$ cat config.mk
export PLATFORM = asap7
export DESIGN_NAME = pic_fetch_sequencer
export DESIGN_NICKNAME = d
export VERILOG_FILES = /design/src/rtl/pic_fetch_sequencer.sv
export SDC_FILE = /design/constraint.sdc
export NUM_CORES = 1
export LEC_CHECK = 0
export BUFFER_PORTS_ARGS = -buffer_cell BUFx2_ASAP7_75t_R
export CORE_ASPECT_RATIO = 2
export CORE_UTILIZATION = 30
export CORNER = BC
export CTS_BUF_LIST = BUFx4_ASAP7_75t_R
export DETAILED_ROUTE_END_ITERATION = 7
export GPL_ROUTABILITY_DRIVEN = 0
export RECOVER_POWER = 100
export SYNTH_ARGS = -nofsm -noshare
export SYNTH_HDL_FRONTEND = slang
export SYNTH_SLANG_ARGS = --single-unit
$ cat constraint.sdc
# times in ps, capacitances in fF
create_clock -name clk -period 290 [get_ports clk]
set_clock_uncertainty 20 [all_clocks]
set_input_delay 43.5 -clock clk [delete_from_list [all_inputs] [get_ports clk]]
set_output_delay 43.5 -clock clk [all_outputs]
set_load 2 [all_outputs]
$ cat src/rtl/pic_fetch_sequencer.sv
// ---------------------------------------------------------------------------
// pic_fetch_sequencer
//
// Instruction-fetch controller for a 14-bit PIC16-style core. It drives the
// address of an asynchronous program ROM and holds a two-stage fetch/execute
// pipeline. GOTO, CALL, RETURN, RETFIE and RETLW are resolved here using a
// circular hardware return stack. Execute-stage skips are also handled here.
// The instruction register and its address are handed to the execute unit.
//
// Ports:
//   clk          system clock, all state changes on the rising edge
//   rst_n        asynchronous active-low reset
//   en           advance enable; 0 freezes every register (execute stall)
//   rom_addr     ROM address, combinationally equal to the pc register
//   rom_data     ROM word at rom_addr (combinational ROM)
//   skip         squash the instruction following the one currently in ir
//   ir           instruction being executed
//   ir_valid     ir holds a real instruction (0 = bubble, execute as NOP)
//   ir_pc        address of the instruction in ir
//   stack_depth  occupied return-stack entries, saturating 0..STACK_DEPTH
//   stack_ovf    sticky: a push happened while the stack was full
//   stack_unf    sticky: a pop happened while the stack was empty
// ---------------------------------------------------------------------------
module pic_fetch_sequencer #(
  parameter int          ADDR_W      = 11,
  parameter int          STACK_DEPTH = 8,
  parameter int unsigned RESET_VEC   = 0
) (
  input  logic                           clk,
  input  logic                           rst_n,
  input  logic                           en,
  output logic [ADDR_W-1:0]              rom_addr,
  input  logic [13:0]                    rom_data,
  input  logic                           skip,
  output logic [13:0]                    ir,
  output logic                           ir_valid,
  output logic [ADDR_W-1:0]              ir_pc,
  output logic [$clog2(STACK_DEPTH):0]   stack_depth,
  output logic                           stack_ovf,
  output logic                           stack_unf
);

  localparam int SP_W = $clog2(STACK_DEPTH);
  localparam logic [SP_W:0] DEPTH_FULL = (SP_W+1)'(STACK_DEPTH);

  typedef enum logic [1:0] {
    OP_SEQ,
    OP_GOTO,
    OP_CALL,
    OP_RET
  } op_e;

  logic [ADDR_W-1:0] pc;
  logic [SP_W-1:0]   sp;
  logic [ADDR_W-1:0] stack_mem [STACK_DEPTH];

  op_e               op;
  logic [ADDR_W-1:0] branch_target;
  logic [SP_W-1:0]   sp_dec;

  logic [ADDR_W-1:0] pc_next;
  logic              ir_valid_next;
  logic [SP_W-1:0]   sp_next;
  logic [SP_W:0]     depth_next;
  logic              ovf_next;
  logic              unf_next;
  logic              push;

  assign rom_addr      = pc;
  assign branch_target = ADDR_W'(ir[10:0]);
  assign sp_dec        = sp - SP_W'(1);

  // Classify the word in ir. Bubbles are never decoded, so an invalid ir
  // always looks like a plain sequential instruction.
  always_comb begin
    op = OP_SEQ;
    if (ir_valid) begin
      if (ir[13:11] == 3'b101) begin
        op = OP_GOTO;
      end else if (ir[13:11] == 3'b100) begin
        op = OP_CALL;
      end else if ((ir == 14'h0008) || (ir == 14'h0009) || (ir[13:10] == 4'b1101)) begin
        op = OP_RET;
      end
    end
  end

  // Next-state logic. A taken branch squashes the word that is being fetched
  // at the old pc, so it costs one bubble plus the branch cycle itself. A skip
  // only squashes; fetch carries on sequentially. The depth counter saturates
  // while sp keeps wrapping, which is what makes the stack circular.
  always_comb begin
    pc_next       = pc + ADDR_W'(1);
    ir_valid_next = 1'b1;
    sp_next       = sp;
    depth_next    = stack_depth;
    ovf_next      = stack_ovf;
    unf_next      = stack_unf;
    push          = 1'b0;
    case (op)
      OP_GOTO: begin
        pc_next       = branch_target;
        ir_valid_next = 1'b0;
      end
      OP_CALL: begin
        push          = 1'b1;
        sp_next       = sp + SP_W'(1);
        pc_next       = branch_target;
        ir_valid_next = 1'b0;
        if (stack_depth == DEPTH_FULL) begin
          ovf_next = 1'b1;
        end else begin
          depth_next = stack_depth + (SP_W+1)'(1);
        end
      end
      OP_RET: begin
        pc_next       = stack_mem[sp_dec];
        sp_next       = sp_dec;
        ir_valid_next = 1'b0;
        if (stack_depth == '0) begin
          unf_next = 1'b1;
        end else begin
          depth_next = stack_depth - (SP_W+1)'(1);
        end
      end
      default: begin
        if (ir_valid && skip) begin
          ir_valid_next = 1'b0;
        end
      end
    endcase
  end

  // Pipeline, pc and stack bookkeeping registers.
  always_ff @(posedge clk or negedge rst_n) begin
    if (!rst_n) begin
      pc          <= ADDR_W'(RESET_VEC);
      ir          <= 14'h0000;
      ir_valid    <= 1'b0;
      ir_pc       <= '0;
      sp          <= '0;
      stack_depth <= '0;
      stack_ovf   <= 1'b0;
      stack_unf   <= 1'b0;
    end else if (en) begin
      pc          <= pc_next;
      ir          <= rom_data;
      ir_pc       <= pc;
      ir_valid    <= ir_valid_next;
      sp          <= sp_next;
      stack_depth <= depth_next;
      stack_ovf   <= ovf_next;
      stack_unf   <= unf_next;
    end
  end

  // Return-stack storage. Its contents are don't-care after reset, so it has
  // no reset. The pushed value is the current pc, which is ir_pc + 1 whenever
  // a valid CALL sits in ir.
  always_ff @(posedge clk) begin
    if (en && push) begin
      stack_mem[sp] <= pc;
    end
  end

endmodule

==> results.tsv, run 1 <==
metric	value	unit
clock slew at reported path FFs	17	ps
total of warnings raised by yosys	1	
Starting Density	30.47	%
WP data required	321	ps
Mapped Area	97.09	um2
top cell type's share of synthesized area	26.43	%
CTS Hold Bufs	27	
vias in the first global route	6095	
critical path peak fanout	68	
final core utilization	35.16	%
Post-CTS Setup Inserts	0	
PwrDens	28320	nW/um2
global-route wire length before repair	3372	um
Worst Hold Class	in -> async	
status	finished clean	
share of the yosys chip area belonging to registers	44.39	%
Syn Inst Count	748	
row count	93	
CP max stage delay	54	ps
peak supply drop	7.740	mV
Fin. Hold Viols	0	
Seq cells post-synth	134	
Max Clk Rate	3702	MHz
Final Net Count	894	
DR vias	6809	
Worst EP arrival	301	ps
Crit Path Category	reg -> reg	
synth top area cells	DFFHQNx1 26%, DFFASRHQNx1 18%, NAND2x1 12%	
I/O Buffers	60	
CTS Buf Count	17	
Synth Area per Inst	0.1298	um2
Residual DRC	0	
Die X	14.72	um
Critical Path End Type	flip-flop	
# resized after CTS	0	
Final WS setup	19.90	ps
worst slew pin tran	168.2	ps
Layout fillers	1547	
Leak Pwr	65.38	nW
Tmin final	270.1	ps
post-route setup TNS	0	ps
DRT Pass-1 Iters	4	
dpl hpwl	1673	um
I/O Pins	61	
Tot GR Track Use	6.817	%
Routed WL per cell	2.083	um
Post-Place Setup Slack	30.85	ps
Slew HR	47.43	%
CTS root buffer	BUFx4	
largest net degree at the start of global routing	69	
die span in y	27.44	um
ordered cell list for the critical path	BUFx24, OA211x2, OR3x1, AO32x1, OA21x2, AO21x1	
share of cells above drive strength 1	39.08	%
FF/Latch Area	43.10	um2
Final Max Slew Viols	0	
Setup-failing EPs final	0	
Crit-path slowest cell	DFFASRHQNx1	
drt via density	6.340	
maxcap violations	0	
fin crit share	93.14	%
CTS tree	built	
Critical Path Source Type	flip-flop	
antenna cells	0	
Netlist cell types	33	
final WL	2237	um
Syn-to-layout area delta	15.39	%
Detail Route Antenna Nets	0	
WHS	11.08	ps
drt first-iter violations	159	
unrepaired setup endpoints after global routing	no	
Synth area leader	DFFHQNx1	
core footprint	318.6	um2
DIE AREA	403.9	um2
Longest Clk Path Bufs	2	
Worst-Skew Late Latency	56	ps
CTS H-tree depth	4	
grt total ovfl	0	
Clock Sinks	134	
area occupied by multi-input gates	45.43	um2
## critical path: cells and delay by family, from the launching register on
family,cells,cell delay [ps]
compound gates,4,103
buf+inv,1,29
flops,1,54
simple gates,1,21
## cells in the mapped netlist, drive strengths merged
master,count
AND5,1
NOR2,7
AO21,56
FA,1
XNOR2,9
AND3,9
OAI21,5
OR3,19
AND4,9
AO221,3
DFFHQN,88
OR4,8
BUF,57
INV,94
OA211,50
TIEHI,1
DFFASRHQN,46
OA21,104
AO22,3
NAND2,136
AOI21,5
AO32,4
AND2,23
OR5,2
OR2,5
AO33,3
## per-stage QoR
step / power, mW / cells / cell area (um2)
after floorplan: 2.551 / 793 / 99.06
after global placement: 2.769 / 1010 / 107.3
after detailed placement: 2.773 / 1010 / 107.3
after CTS: 3.194 / 1069 / 112.0
after global routing: 3.283 / 1074 / 112.0
final: 3.173 / 1074 / 112.0
## final cells by class
type	instances	area share, %
flip-flops and latches	134	38.47
inverters	94	3.683
tie cells	46	1.796
clock inverters	14	0.8069
repair buffers	120	8.212
clock buffers	18	1.640
well taps	186	4.841
multi-input cells	462	40.55
## where the power goes
| part | switching [mW] | internal [mW] |
|---|---|---|
| Sequential | 0.159 | 1.12 |
| Clock | 0.262 | 0.166 |
| Combinational | 0.711 | 0.757 |
| Total | 1.13 | 2.04 |
## flip-flops by register name, indices dropped and copies added (netlist names)
signal and count:
stack_depth 4, sp 3, ir_valid 1, stack_mem 88, ir 14, stack_unf 1
rom_addr 11, ir_pc 11, stack_ovf 1
## kinds of logic after synthesis
group / Yosys count / share of synthesized area [%]
xor+xnor: 9 / 1.502
simple gates: 219 / 20.09
other cells: 1 / 0.04505
flops: 134 / 44.39
buf+inv: 151 / 8.770
fa+ha+maj: 1 / 0.2102
compound gates: 233 / 24.99
## cell usage in the layout, fill, tap and decap left out, types with 2 or more instances in the layout
cell / synthesis / final
NAND2x1: 136 / 136
BUFx2: 51 / 113
OA21x2: 104 / 104
INVx1: 93 / 94
DFFHQNx1: 88 / 88
AO21x1: 56 / 56
OA211x2: 50 / 50
DFFASRHQNx1: 46 / 46
TIEHIx1: 1 / 46
AND2x2: 23 / 23
OR3x1: 19 / 19
BUFx4: 0 / 18
AND4x1: 9 / 9
AND3x1: 9 / 9
INVx2: 1 / 9
XNOR2x2: 8 / 8
NOR2x1: 7 / 7
OR4x1: 7 / 7
BUFx3: 3 / 6
AOI21x1: 5 / 5
OR2x2: 5 / 5
OAI21x1: 5 / 5
AO32x1: 4 / 4
AO221x1: 3 / 3
AO33x2: 3 / 3
INVx3: 0 / 3
OR5x1: 2 / 2
AO22x1: 2 / 2
INVx4: 0 / 2
## worst paths after layout
path                                  from               to  slack (ps)  cells after the start
max                                  sp[1]      rom_addr[1]          20                      6
min                                  rst_n        stack_ovf          11                      3
max reg2reg                          sp[1]      rom_addr[1]          20                      6
min reg2reg                stack_mem[3][9]  stack_mem[3][9]          17                      1
max in group asynchronous            rst_n         ir_pc[6]         194                      3
min in group clk                        en      rom_addr[3]          13                      3
## routing by layer
layer | routed length, um | global-route usage (%) | up-vias | share of wire [%]
M7 | 0 | 0 | - | 0
M6 | 0 | 0 | 0 | 0
M5 | 75 | 2.328 | 0 | 3.4
M4 | 137 | 1.931 | 50 | 6.1
M3 | 1257 | 15.67 | 279 | 56
M2 | 766 | 12.89 | 3793 | 34
M1 | - | - | 2687 | -
Note: power is estimated with default switching activity, not from simulation.
==> inputs of run 2 (changes only) <==
--- a/config.mk
+++ b/config.mk
@@ -6,12 +6,15 @@
 export NUM_CORES = 1
 export LEC_CHECK = 0
 export BUFFER_PORTS_ARGS = -buffer_cell BUFx2_ASAP7_75t_R
+export CELL_PAD_IN_SITES_DETAIL_PLACEMENT = 1
+export CELL_PAD_IN_SITES_GLOBAL_PLACEMENT = 1
 export CORE_ASPECT_RATIO = 2
 export CORE_UTILIZATION = 30
 export CORNER = BC
 export CTS_BUF_LIST = BUFx4_ASAP7_75t_R
 export DETAILED_ROUTE_END_ITERATION = 7
 export GPL_ROUTABILITY_DRIVEN = 0
+export PLACE_DENSITY_LB_ADDON = 0.1
 export RECOVER_POWER = 100
 export SYNTH_ARGS = -nofsm -noshare
 export SYNTH_HDL_FRONTEND = slang
==> run 2 against run 1 <==
- global-route usage rose by 0.96 points
- routed wire length rose by 12%
- final cell count barely moved
==> results.tsv, run 2 (synthesis results as in run 1) <==
metric	value	unit	change
Detail Route Antenna Nets	0		unchanged
Clock Sinks	134		unchanged
Final Net Count	894		unchanged
DR vias	6828		+0.28%
Clk pwr share	14.1	%	+0.6 points
maxcap violations	0		unchanged
Die X	14.72	um	unchanged
largest net degree at the start of global routing	94		+36%
commonest non-fill, non-tap cells in the layout	135 x NAND2x1, 112 x BUFx2, 104 x OA21x2		
vias in the first global route	6700		+9.9%
grt total ovfl	0		unchanged
Final WS setup	17.33	ps	-2.573 ps
Most flops, register	stack_mem		
FF-to-FF Start	ir[13]		
Post-Place Setup Slack	24.89	ps	-5.957 ps
top flop regs	stack_mem: 88 flops, ir: 14 flops		
Residual DRC	0		unchanged
r2r setup slk	17	ps	-3 ps
clock slew at reported path FFs	19	ps	+2 ps
core footprint	318.6	um2	unchanged
antenna cells	0		unchanged
CTS tree	built		
WHS	6.123	ps	-4.960 ps
final core utilization	35.23	%	+0.069 points
CTS Buf Count	17		unchanged
reg2reg end	stack_mem[1][3]		
switching part of the total	36.36	%	+0.68 points
Fin. Hold Viols	0		unchanged
commonest non-fill, non-tap cell in the layout	NAND2x1		
drt first-iter violations	151		-5.0%
unrepaired setup endpoints after global routing	no		
status	finished clean		
Critical Path End Type	flip-flop		
Setup-failing EPs final	0		unchanged
I/O Pins	61		unchanged
Worst Hold Class	in -> reg		
row count	93		unchanged
Psw	1.168	mW	+3.2%
worst slew pin tran	172.1	ps	+3.833 ps
Worst EP arrival	300	ps	about the same
max reg flops	88		unchanged
Slew HR	46.23	%	-1.2 points
Tmin final	272.7	ps	+2.573 ps
Longest Clk Path Bufs	2		unchanged
drt via density	6.363		+0.37%
CTS H-tree depth	4		unchanged
CTS root buffer	BUFx4		
Critical Path Source Type	flip-flop		
dpl hpwl	1885	um	+13%
Worst-Skew Late Latency	57	ps	about the same
Internal Power	2.044	mW	+0.17%
Syn-to-layout area delta	15.62	%	
DIE AREA	403.9	um2	unchanged
final WL	2516	um	+12%
Hold Path Cell Cnt	3		
Leak Pwr	65.73	nW	+0.55%
fin crit share	94.02	%	+0.89 points
share of cells above drive strength 1	39.23	%	+0.16 points
critical path peak fanout	21		-69%
Final Max Slew Viols	0		unchanged
Max Clk Rate	3667	MHz	-0.94%
part of the power in registers	40.0	%	-0.3 points
peak supply drop	6.404	mV	-17%
Routed WL per cell	2.345	um	+13%
WP data required	318	ps	-3 ps
Starting Density	30.47	%	unchanged
Reg2Reg Depth	6		unchanged
Tot GR Track Use	7.780	%	+0.96 points
global-route wire length before repair	3830	um	+14%
Comb pwr share	45.8	%	-0.5 points
post-route setup TNS	0	ps	unchanged
Crit Path Category	reg -> reg		
I/O Buffers	60		unchanged
die span in y	27.44	um	unchanged
PwrDens	28610	nW/um2	+1.0%
Hold Startpoint	en		
Post-CTS Setup Inserts	0		unchanged
Min-Delay Endpoint	rom_addr[10]		
DRT Pass-1 Iters	3		-1
==> run 2: power by group through the flow <==
stage | clock, mW | sequential, mW | combinational (mW)
CTS | 0.465 | 1.29 | 1.49
finish | 0.454 | 1.29 | 1.47
floorplan | 0 | 1.28 | 1.27
global route | 0.482 | 1.30 | 1.55
detailed placement | 0 | 1.32 | 1.47
global placement | 0 | 1.31 | 1.46
==> run 2: how the worst max path moves through the flow <==
stage                 from               to  slack, ps  cells after the start
floorplan           ir[12]   stack_depth[2]         31                      9
global placement     sp[0]     rom_addr[10]         29                      7
detailed placement   sp[0]     rom_addr[10]         25                      7
CTS                  sp[0]     rom_addr[10]         23                      7
global route        ir[13]  stack_mem[1][2]          7                      6
finish              ir[13]  stack_mem[1][3]         17                      6
==> run 2: routing by layer <==
layer  vias to the layer above  wire length [um]  track usage [%]
M6                           0                 0                0
M1                        2687                 -                -
M5                           0                43            2.071
M4                          31               109            1.702
M2                        3894               928            15.36
M3                         216              1434            18.18
M7                           -                 0                0
==> run 2: critical path: stages (launching register included) <==
cell	delay [ps]
DFFASRHQNx1	52
NOR2x1	19
AND2x2	24
AND4x1	45
AND3x1	22
BUFx2	39
OA21x2	27
==> run 2: stage by stage <==
step / std cells / power (mW) / area (um2)
floorplan: 793 / 2.551 / 99.06
global placement: 1009 / 2.770 / 107.2
CTS: 1072 / 3.242 / 112.4
global route: 1073 / 3.330 / 112.3
detailed placement: 1009 / 2.789 / 107.2
finish: 1073 / 3.212 / 112.3
==> run 2: timing repair <==
action,4_1_cts,5_1_grt
hold endpoints to repair,58,1
gates resized for setup,0,1
hold buffers,32,1
setup endpoints to repair,0,18
==> run 2: layout make-up <==
| cell class | count | area (um2) |
|---|---|---|
| multi-input cells | 462 | 45.49 |
| clock buffers | 18 | 1.837 |
| well taps | 186 | 5.424 |
| tie cells | 46 | 2.012 |
| fillers | 1903 | 206.4 |
| clock inverters | 13 | 1.050 |
| repair buffers | 120 | 9.215 |
| flip-flops and latches | 134 | 43.10 |
| inverters | 94 | 4.126 |
==> inputs of run 3 (changes only) <==
--- a/config.mk
+++ b/config.mk
@@ -11,7 +11,6 @@
 export CORE_ASPECT_RATIO = 2
 export CORE_UTILIZATION = 30
 export CORNER = BC
-export CTS_BUF_LIST = BUFx4_ASAP7_75t_R
 export DETAILED_ROUTE_END_ITERATION = 7
 export GPL_ROUTABILITY_DRIVEN = 0
 export PLACE_DENSITY_LB_ADDON = 0.1
==> constraint.sdc (replaced) <==
# times in ps, capacitances in fF
create_clock -name clk -period 330 [get_ports clk]
set_clock_uncertainty 20 [all_clocks]
set_input_delay 49.5 -clock clk [delete_from_list [all_inputs] [get_ports clk]]
set_output_delay 49.5 -clock clk [all_outputs]
set_load 2 [all_outputs]
==> run 3 against run 2 <==
- non-clock buffer count is 25 lower
- die area did not move
- sequential share of layout area down 0.94 points
- power is 4.0% higher
- fmax decreased by 9.0%
- combinational power decreased by 16%
- first-iteration DRC count is 16% higher
- critical path depth up 2
- global-route usage fell by 0.20 points
- worst hold slack worse by 1.2 ps
- critical endpoint is now stack_depth[2]
==> results.tsv, run 3 (synthesis results as in run 1) <==
metric	value	unit	change
status	finished clean		
DR vias	6700		-1.9%
worst slew pin tran	175.9	ps	+3.865 ps
row count	93		unchanged
PwrDens	29040	nW/um2	+1.5%
grt total ovfl	0		unchanged
Final Cell Area	115.1	um2	+2.5%
Worst-Skew Late Latency	64	ps	+6 ps
Crit Path Category	reg -> reg		
CTS root buffer	BUFx8		
Critical Path End Type	flip-flop		
CP Buf/Inv Count	1		unchanged
wl on M2	922	um	-0.65%
Leak Pwr	69.83	nW	+6.2%
ordered cell list for the critical path	AND4x1, AND5x1, AOI21x1, INVx1, FAx1, XNOR2x2, AND4x1, AO21x1		
Hold Startpoint	rom_data[6]		
global-route wire length before repair	3728	um	-2.7%
CTS tree	built		
Setup-failing EPs final	0		unchanged
Residual DRC	0		unchanged
max reg flops	88		unchanged
total power	3.341	mW	+4.0%
CP max stage delay	52	ps	about the same
DRT Pass-1 Iters	4		+1
critical path peak fanout	16		-24%
drt via density	6.387		+0.37%
final core utilization	36.11	%	+0.88 points
switching part of the total	31.47	%	-4.9 points
Tot GR Track Use	7.578	%	-0.20 points
Final Net Count	869		-2.8%
final WL	2454	um	-2.5%
WP data required	354	ps	+36 ps
M4 wire length	104	um	-4.6%
Final WS setup	30.40	ps	+13.07 ps
Comb pwr share	36.7	%	-9.1 points
CTS Buf Count	17		unchanged
Detail Route Antenna Nets	0		unchanged
Final Max Slew Viols	0		unchanged
fin crit share	90.79	%	-3.2 points
Worst Hold Class	in -> reg		
maxcap violations	0		unchanged
I/O Pins	61		unchanged
clock slew at reported path FFs	10	ps	-9 ps
Syn-to-layout area delta	18.52	%	
die span in y	27.44	um	unchanged
I/O Buffers	60		unchanged
CP delay by family, top	simple AND/OR/NAND/NOR gates		
placed instance area	106.2	um2	-0.93%
Internal Power	2.290	mW	+12%
Max Clk Rate	3338	MHz	-9.0%
CTS H-tree depth	4		unchanged
commonest non-fill, non-tap cells in the layout	136 x NAND2x1, 104 x OA21x2, 94 x INVx1		
Slew HR	45.02	%	-1.2 points
DIE AREA	403.9	um2	unchanged
Worst EP arrival	324	ps	+23 ps
commonest non-fill, non-tap cell in the layout	NAND2x1		
reg2reg end	stack_depth[2]		
Hold Path Cell Cnt	4		+1
largest net degree at the start of global routing	53		-44%
unrepaired setup endpoints after global routing	no		
Crit-path slowest cell	DFFASRHQNx1		
post-route setup TNS	0	ps	unchanged
Fin. Hold Viols	0		unchanged
Min-Delay Endpoint	ir[6]		
Tmin final	299.6	ps	+26.93 ps
Post-Place Setup Slack	38.87	ps	+13.98 ps
part of the power in registers	34.8	%	-5.2 points
Die X	14.72	um	unchanged
core footprint	318.6	um2	unchanged
vias in the first global route	6494		-3.1%
drt first-iter violations	175		+16%
Psw	1.052	mW	-10%
Critical Path Source Type	flip-flop		
DR WL M3	1378	um	-3.9%
peak supply drop	5.948	mV	-7.1%
Starting Density	30.47	%	unchanged
antenna cells	0		unchanged
FF-to-FF Start	ir[12]		
share of cells above drive strength 1	37.31	%	-1.9 points
Most flops, register	stack_mem		
r2r setup slk	30	ps	+13 ps
Clock Sinks	134		unchanged
dpl hpwl	1822	um	-3.3%
Reg2Reg Depth	8		+2
Routed WL per cell	2.339	um	-0.23%
top flop regs	stack_mem: 88 flops, ir: 14 flops		
Longest Clk Path Bufs	2		unchanged
Clk pwr share	28.5	%	+14 points
cell mode on critical path	AND4x1		
-- run 3: power groups by stage --
stage               clock, mW  sequential (mW)  combinational [mW]
detailed placement          0             1.18                1.23
floorplan                   0             1.12                1.12
global route            0.985             1.18                1.29
finish                  0.951             1.16                1.23
CTS                     0.965             1.17                1.24
global placement            0             1.18                1.22
-- run 3: how the worst max path moves through the flow --
stage	from	to	cells past startpoint
after floorplan	ir[12]	stack_depth[2]	9
after global placement	sp[0]	rom_addr[8]	6
after detailed placement	sp[0]	rom_addr[8]	6
after CTS	sp[0]	rom_addr[8]	6
after global routing	ir[12]	stack_depth[2]	8
final	ir[12]	stack_depth[2]	8
-- run 3: worst reg2reg max path: stages, from the launching register on --
cell	delay [ps]
DFFASRHQNx1	52
AND4x1	25
AND5x1	35
AOI21x1	11
INVx1	48
FAx1	34
XNOR2x2	28
AND4x1	22
AO21x1	12
-- run 3: repair_timing --
item,CTS,global route
setup buffers,0,0
hold buffers,16,0
endpoints found under the setup margin,0,0
resized for setup,0,0
endpoints found under the hold margin,20,0
-- run 3: metal layers --
metal	vias to the layer above	global-route usage [%]	share of wire, %
M7	-	0	0
M6	0	0	0
M2	3842	15.18	38
M3	184	17.37	56
M1	2638	-	-
M5	0	2.101	2.0
M4	36	1.801	4.2
-- run 3: cell type report --
type	instances	area (um2)
tap	186	5.424
multi-input combinational	462	45.43
sequential	134	43.10
clock inverter	3	0.2187
clock buffer	29	7.698
fill	1854	203.6
timing repair buffer	95	7.071
inverter	94	4.112
tie	46	2.012
-- run 3: metrics by stage --
step	std cells	hold slack, ps
detailed placement	1001	16.16
global route	1049	2.916
global placement	1001	16.32
floorplan	793	12.60
finish	1049	4.935
CTS	1049	2.513
